**src/rtl/zram_arbiter.sv**
```systemverilog
// zram_arbiter: shares the single 16x8 RAM port between instruction fetch (F),
// data load/store (D) and the host loader/debug port (H).
//
// A request that wins at a decision edge spends one ACCESS cycle driving the
// RAM. The following RESP cycle returns completion and read data. The edges
// that end IDLE and RESP cycles are the only points where a new winner is
// chosen. Peak throughput is therefore one access every two cycles.
//
// Optional feature macro: ZRAM_ARB_ROUND_ROBIN_EN
//   defined     -> round-robin in ring order F -> D -> H -> F; F goes first after reset
//   not defined -> fixed priority H > D > F (F may starve under heavy H/D load)
//
// Ports
//   CLK, RESET                 clock (rising edge), asynchronous active-high reset
//   x_REQ/x_WE/x_ADDR/x_WDATA  per-requester request, held until x_GNT
//   x_GNT                      one-cycle one-hot grant pulse (ACCESS cycle)
//   x_RVALID, RDATA            one-cycle completion pulse (RESP cycle) + shared read data
//   RAM_ADDR/RAM_OP/RAM_WDATA  RAM drive (RAM_OP 1 = write, high only during ACCESS)
//   RAM_DATA_IN                combinational RAM read data for RAM_ADDR
//   BUSY                       high in ACCESS and RESP
module zram_arbiter #(
    parameter int unsigned ADDR_W = 4,
    parameter int unsigned DATA_W = 8
) (
    input  logic              CLK,
    input  logic              RESET,
    input  logic              F_REQ,
    input  logic              F_WE,
    input  logic [ADDR_W-1:0] F_ADDR,
    input  logic [DATA_W-1:0] F_WDATA,
    input  logic              D_REQ,
    input  logic              D_WE,
    input  logic [ADDR_W-1:0] D_ADDR,
    input  logic [DATA_W-1:0] D_WDATA,
    input  logic              H_REQ,
    input  logic              H_WE,
    input  logic [ADDR_W-1:0] H_ADDR,
    input  logic [DATA_W-1:0] H_WDATA,
    output logic              F_GNT,
    output logic              D_GNT,
    output logic              H_GNT,
    output logic              F_RVALID,
    output logic              D_RVALID,
    output logic              H_RVALID,
    output logic [DATA_W-1:0] RDATA,
    output logic [ADDR_W-1:0] RAM_ADDR,
    output logic              RAM_OP,
    output logic [DATA_W-1:0] RAM_WDATA,
    input  logic [DATA_W-1:0] RAM_DATA_IN,
    output logic              BUSY
);

    localparam int unsigned N_REQ = 3;

    typedef enum logic [1:0] {
        ST_IDLE   = 2'd0,
        ST_ACCESS = 2'd1,
        ST_RESP   = 2'd2
    } state_t;

    // Requester vectors, bit 0 = F, bit 1 = D, bit 2 = H
    logic [N_REQ-1:0]  w_req;
    logic [N_REQ-1:0]  w_win;
    logic [ADDR_W-1:0] w_sel_addr;
    logic              w_sel_we;
    logic [DATA_W-1:0] w_sel_wdata;
    logic              w_take;

    state_t            r_state;
    logic [N_REQ-1:0]  r_gnt;
    logic [N_REQ-1:0]  r_rvalid;
    logic [N_REQ-1:0]  r_owner;
    logic [DATA_W-1:0] r_rdata;
    logic [ADDR_W-1:0] r_ram_addr;
    logic              r_ram_op;
    logic [DATA_W-1:0] r_ram_wdata;
    logic              r_busy;

    state_t            w_state_nxt;
    logic [N_REQ-1:0]  w_gnt_nxt;
    logic [N_REQ-1:0]  w_rvalid_nxt;
    logic [N_REQ-1:0]  w_owner_nxt;
    logic [DATA_W-1:0] w_rdata_nxt;
    logic [ADDR_W-1:0] w_ram_addr_nxt;
    logic              w_ram_op_nxt;
    logic [DATA_W-1:0] w_ram_wdata_nxt;
    logic              w_busy_nxt;

    assign w_req = {H_REQ, D_REQ, F_REQ};

`ifdef ZRAM_ARB_ROUND_ROBIN_EN
    // One-hot record of the last winner; reset to H so F leads the first round
    logic [N_REQ-1:0] r_last;

    // Search starts at the requester after the last winner
    always_comb begin
        w_win = '0;
        case (r_last)
            3'b001: begin
                if (w_req[1])      w_win = 3'b010;
                else if (w_req[2]) w_win = 3'b100;
                else if (w_req[0]) w_win = 3'b001;
            end
            3'b010: begin
                if (w_req[2])      w_win = 3'b100;
                else if (w_req[0]) w_win = 3'b001;
                else if (w_req[1]) w_win = 3'b010;
            end
            default: begin
                if (w_req[0])      w_win = 3'b001;
                else if (w_req[1]) w_win = 3'b010;
                else if (w_req[2]) w_win = 3'b100;
            end
        endcase
    end

    // Pointer moves only when a grant is actually issued
    always_ff @(posedge CLK or posedge RESET) begin
        if (RESET) begin
            r_last <= 3'b100;
        end else if (w_take && (|w_req)) begin
            r_last <= w_win;
        end
    end
`else
    // Fixed priority H > D > F
    always_comb begin
        w_win = '0;
        if (w_req[2])      w_win = 3'b100;
        else if (w_req[1]) w_win = 3'b010;
        else if (w_req[0]) w_win = 3'b001;
    end
`endif

    // Winner's request fields
    always_comb begin
        w_sel_addr  = F_ADDR;
        w_sel_we    = F_WE;
        w_sel_wdata = F_WDATA;
        if (w_win[1]) begin
            w_sel_addr  = D_ADDR;
            w_sel_we    = D_WE;
            w_sel_wdata = D_WDATA;
        end
        if (w_win[2]) begin
            w_sel_addr  = H_ADDR;
            w_sel_we    = H_WE;
            w_sel_wdata = H_WDATA;
        end
    end

    // State register and registered outputs
    always_ff @(posedge CLK or posedge RESET) begin
        if (RESET) begin
            r_state     <= ST_IDLE;
            r_gnt       <= '0;
            r_rvalid    <= '0;
            r_owner     <= '0;
            r_rdata     <= '0;
            r_ram_addr  <= '0;
            r_ram_op    <= 1'b0;
            r_ram_wdata <= '0;
            r_busy      <= 1'b0;
        end else begin
            r_state     <= w_state_nxt;
            r_gnt       <= w_gnt_nxt;
            r_rvalid    <= w_rvalid_nxt;
            r_owner     <= w_owner_nxt;
            r_rdata     <= w_rdata_nxt;
            r_ram_addr  <= w_ram_addr_nxt;
            r_ram_op    <= w_ram_op_nxt;
            r_ram_wdata <= w_ram_wdata_nxt;
            r_busy      <= w_busy_nxt;
        end
    end

    // Next-state and next-output logic
    always_comb begin
        w_state_nxt     = r_state;
        w_gnt_nxt       = '0;
        w_rvalid_nxt    = '0;
        w_owner_nxt     = r_owner;
        w_rdata_nxt     = r_rdata;
        w_ram_addr_nxt  = r_ram_addr;
        w_ram_op_nxt    = 1'b0;
        w_ram_wdata_nxt = r_ram_wdata;
        w_take          = 1'b0;

        case (r_state)
            ST_ACCESS: begin
                // r_ram_op still holds the direction of the access in flight
                w_state_nxt  = ST_RESP;
                w_rvalid_nxt = r_owner;
                if (!r_ram_op) begin
                    w_rdata_nxt = RAM_DATA_IN;
                end
            end
            default: begin
                // IDLE and RESP both end on a decision edge
                w_take = 1'b1;
                if (|w_req) begin
                    w_state_nxt     = ST_ACCESS;
                    w_gnt_nxt       = w_win;
                    w_owner_nxt     = w_win;
                    w_ram_addr_nxt  = w_sel_addr;
                    w_ram_op_nxt    = w_sel_we;
                    w_ram_wdata_nxt = w_sel_wdata;
                end else begin
                    w_state_nxt = ST_IDLE;
                end
            end
        endcase

        w_busy_nxt = (w_state_nxt != ST_IDLE);
    end

    assign F_GNT     = r_gnt[0];
    assign D_GNT     = r_gnt[1];
    assign H_GNT     = r_gnt[2];
    assign F_RVALID  = r_rvalid[0];
    assign D_RVALID  = r_rvalid[1];
    assign H_RVALID  = r_rvalid[2];
    assign RDATA     = r_rdata;
    assign RAM_ADDR  = r_ram_addr;
    assign RAM_OP    = r_ram_op;
    assign RAM_WDATA = r_ram_wdata;
    assign BUSY      = r_busy;

endmodule

```
**config.mk**
```make
export PLATFORM = asap7
export DESIGN_NAME = zram_arbiter
export DESIGN_NICKNAME = d
export VERILOG_FILES = /design/src/rtl/zram_arbiter.sv
export SDC_FILE = /design/constraint.sdc
export NUM_CORES = 1
export LEC_CHECK = 0
export BUFFER_PORTS_ARGS = -buffer_cell BUFx2_ASAP7_75t_R
export CORE_ASPECT_RATIO = 1.5
export CORE_MARGIN = 1
export CORE_UTILIZATION = 45
export CORNER = BC
export DETAILED_ROUTE_END_ITERATION = 10
export PLACE_DENSITY = 0.74
export SLEW_MARGIN = 0
export SYNTH_ARGS = -nofsm -noshare
export SYNTH_HDL_FRONTEND = slang
export SYNTH_SLANG_ARGS = --single-unit
```
**constraint.sdc**
```tcl
# times in ps, capacitances in fF
create_clock -name CLK -period 250 [get_ports CLK]
set_input_delay 50 -clock CLK [delete_from_list [all_inputs] [get_ports CLK]]
set_output_delay 50 -clock CLK [all_outputs]
set_load 5 [all_outputs]
```
After elaboration in Yosys (flattened, before gate mapping)
Cells that the tools add are included.

Input bits: 52. Latch bits: 0. Bits in registers: 33. ROM bits: 0. Memory bits (writable): 0. Memories: 0.

Reduce and logical (&&, ||, !) cells: 4. $mul: 0. Eq/ne operators: 1. Shifts and indexed selects: 0. Divide/modulo/power cells: 0. Bitwise operators: 2. Add/subtract/negate cells: 0. Mux-type cells: 16. $lt $le $gt $ge: 0.

Operator list (number): 2-to-1 mux 8 bit (2); 2-to-1 mux 3 bit (4); 2-to-1 mux 4 bit (2); 2-to-1 mux 1 bit (6); 2-to-1 mux 2 bit (2); AND reduction 2 bit (2); OR reduction 3 bit (1); equality test 2 x 1 -> 1 bit, second input constant (1); NOT 1 bit (2); nonzero test 2 bit (1).

Logic depth before layout (Yosys ltp)
Depth in word-level cells: 7. Gate-level depth with buffers: 6.

Worst setup path before layout
Ideal clock, no wire load.

Path type: input to register. From: input H_REQ. To: register r_ram_addr[0] (netlist: RAM_ADDR[0]). Setup time: 15.3 ps. Arrival time: 134.8 ps. Stages on the path: 5. Setup slack: 99.9 ps. Cells stage by stage: BUFx6f INVx1 BUFx2 OA211x2 OAI22x1.

Word-level cells in the longest chain between the ends: 3.

RTL lines: start: declaration (line 35) `input logic H_REQ,`; 2-to-1 mux 3 bit (line 129) `if (w_req[2]) w_win = 3'b100;`; 2-to-1 mux 4 bit (line 140) `if (w_win[1]) begin`; 2-to-1 mux 4 bit (line 145) `if (w_win[2]) begin`; end signal: assignment (line 170) `r_ram_addr <= w_ram_addr_nxt;`; end: declaration (line 74) `logic [ADDR_W-1:0] r_ram_addr;`.

Parallel ways exist; a longest one is shown, timed or not. A chain may end at the register's enable or synchronous reset.

Worst setup path in the final report
From: register r_ram_op (netlist: RAM_OP). To: output RAM_OP.

RTL lines: start: declaration (line 75) `logic r_ram_op;`; start signal: assignment (line 171) `r_ram_op <= w_ram_op_nxt;`; end: declaration (line 47) `output logic RAM_OP,`.

No word-level cell between the ends.

==> key figures <==
Pwr
  • Static Leak: 15.2 nW
  • Sw Ratio: 0.352
  • Power density cells: 15,100 mW/mm^2
  • Clock network fraction of total power: 0.287
  • Comb pwr share: 0.313
  • Net switching power: 191 uW
  • P_int: 352 uW
  • Power, Total: 543 uW
  • VDD IR max: 2.63 mV
  • Part of the power in registers: 0.400

Layout
  • Multi-input gate area: 9.86 um^2
  • Final Util: 0.626
  • Sequential cell area: 12.5 um^2
  • Fill cell count: 358
  • Non-filler cells in the finished layout: 378
  • # diodes: 0
  • Fin nets: 361
  • Share of cells above drive strength 1: 0.355
  • Final non-filler cell area: 36.0 um^2
  • Area Growth Syn to Fin: 34.0%

Global routing
  • Total congestion overflow: 0
  • Largest net degree at the start of global routing: 34
  • First-pass GRT wire length: 927 um
  • Number of global-route vias before repair: 2,184
  • Gr usage total: 0.0763

CTS
  • Sink Count: 33
  • CTS H-tree lvls: 2
  • # hold bufs at CTS: 0
  • CTS Buf Count: 5
  • Clk buf depth: 2
  • TritonCTS clock tree: built
  • Post-CTS setup buffers: 0
  • CTS root buffer: BUFx2
  • CTS clk-pin slew, worst paths: 22 ps
  • Worst-Skew Late Latency: 37 ps
  • Post-cts sizing count: 0

Synthesis
  • Largest cells by area after synthesis: DFFASRHQNx1 (47%), INVx1 (11%), AO221x1 (6.5%), OAI22x1 (6.5%), OA211x2 (5.6%)
  • Synth cell types: 27
  • Biggest area consumer among synthesized cells: DFFASRHQNx1
  • Syn Area/Cell: 0.134 um^2
  • Share of the synthesized area in the top cell type: 0.466
  • Post-synthesis cell area: 26.8 um^2
  • Post-synthesis register bit count: 33
  • Sequential fraction of the synthesis area: 0.466
  • Ys flop type: DFFASRHQNx1
  • Async SR Flop Fraction: 1.00
  • Syn Inst Count: 201
  • Synth warnings: 1

Timing
  • Max-slew violations: 0
  • FMAX: 5.29 GHz
  • Hold WS: 25.7 ps
  • Worst Tran Pin Value: 77.7 ps
  • Setup WS post-layout: 61.0 ps
  • Final Skew: 3.29 ps
  • Final hold violation count: 0
  • Endpoints failing setup: 0
  • Final worst path period share: 0.756
  • RSZ-0062 raised after global routing: no
  • Setup Total Neg Slack: 0 ps
  • Post-route minimum period: 189 ps
  • Rel. slew slack: 0.757

Placed design
  • HPWL after DPL: 435 um
  • Setup WS pre-CTS: 59.4 ps
  • Placer congestion estimate: 0.501
  • Placed cell areas: 35.0 um^2
  • I/O Buffers: 79
  • Placed cell count: 370

Detailed routing
  • Routed via count: 2,067
  • Routed WL: 556 um
  • Drt first pass iters: 4
  • Remaining routing DRC violations: 0
  • WL per Instance: 1.47 um
  • ANT nets after route: 0
  • Initial DRC count: 54
  • Vias per cell: 5.47

Worst setup path
  • Crit path buf inv count: 2
  • CP Class: reg2out
  • Worst-path cell chain: INVx2, BUFx2
  • Setup crit end kind: primary output
  • Crit path max fanout: 9
  • Crit path launch type: register
  • Crit-path slowest cell: DFFASRHQNx1
  • Arr. time, crit path: 139 ps
  • Slowest stage delay, CP: 67 ps
  • Critical Path RT: 200 ps
  • Cell family with most CP delay: flip-flops

Floorplanning
  • Core Region: 57.5 um^2
  • Number of cell rows: 34
  • Initial Util: 0.467
  • Die area: 95.2 um^2
  • I/O Pins: 80
  • Die extent in y: 11.5 um
  • DIE WIDTH: 8.31 um

Min path
  • Hold/Removal Path Class: in2reg

Run status
  • Status: finished, final reports clean

Run
  • Max-Cap Viols: 0
## cell families after synthesis
logic type	share of synthesized area
AO/OA/AOI/OAI	0.251
buffers and inverters	0.165
flip-flops	0.466
other	0.00163
AND/OR/NAND/NOR	0.116
## layer usage
layer  up-vias  global-route usage  wire (um)
M1         825                   -          -
M7           -                   0          0
M6           0                   0          0
M3         147               0.156        275
M4          42              0.0367         68
M5           0              0.0547         52
M2        1053               0.129        160
## state kept, by name (all words and copies together) (netlist names)
name       cells
RAM_WDATA      8
RDATA          8
RAM_ADDR       4
r_gnt          3
r_owner        3
r_rvalid       3
r_state        2
BUSY           1
RAM_OP         1
## synth_stat cells, drive strengths merged (2+ instances only)
cell type and count:
AND3 3, AND4 8, AO221 12, AOI21 8, BUF 14, DFFASRHQN 33, INV 70, NAND2 15
NOR2 2, OA211 13, OAI22 12
## path summary, 6_finish.rpt
kind                                              start                  endpoint  slack, ps  depth (start not counted)
worst min-delay path                               H_WE          RAM_OP$_DFF_PP0_         26                          3
worst min register to register  RAM_ADDR[1]$_DFFE_PP0P_   RAM_ADDR[1]$_DFFE_PP0P_         39                          1
worst max register to register     r_state[0]$_DFF_PP0_  RAM_WDATA[5]$_DFFE_PP0P_         80                          4
worst max-delay path                   RAM_OP$_DFF_PP0_                    RAM_OP         61                          2
min in group asynchronous                         RESET  RAM_WDATA[4]$_DFFE_PP0P_         31                          3
max in group asynchronous                         RESET     r_rvalid[0]$_DFF_PP0_        194                          3
## power groups by stage
stage | combinational, mW | clock, mW | sequential [mW]
finish | 0.170 | 0.156 | 0.218
CTS | 0.171 | 0.157 | 0.218
detailed placement | 0.171 | 0 | 0.222
global placement | 0.169 | 0 | 0.222
floorplan | 0.122 | 0 | 0.218
global route | 0.179 | 0.163 | 0.219
## tightest hold or removal path, delay by kind of cell
family | cells | cell delay [ps]
buffers and inverters | 2 | 16
AOI/OAI and AO/OA | 1 | 11
## final cells by class
| cell class | instances | area share |
|---|---|---|
| Tap cell | 68 | 0.0551 |
| Clock buffer | 8 | 0.0263 |
| Sequential cell | 33 | 0.348 |
| Timing Repair Buffer | 83 | 0.170 |
| Tie cell | 33 | 0.0401 |
| Inverter | 70 | 0.0867 |
| Multi-Input combinational cell | 83 | 0.274 |
## cells in the final DEF (no fill, tap or decap), types with 2 or more instances in the layout
master	instances
AND3x1	3
AND4x1	8
AO221x1	12
AOI21x1	8
BUFx2	84
BUFx3	4
BUFx8	2
DFFASRHQNx1	33
INVx1	68
NAND2x1	15
NOR2x1	2
OA211x2	13
OAI22x1	12
TIEHIx1	33
Note: power is estimated with default switching activity, not from simulation.
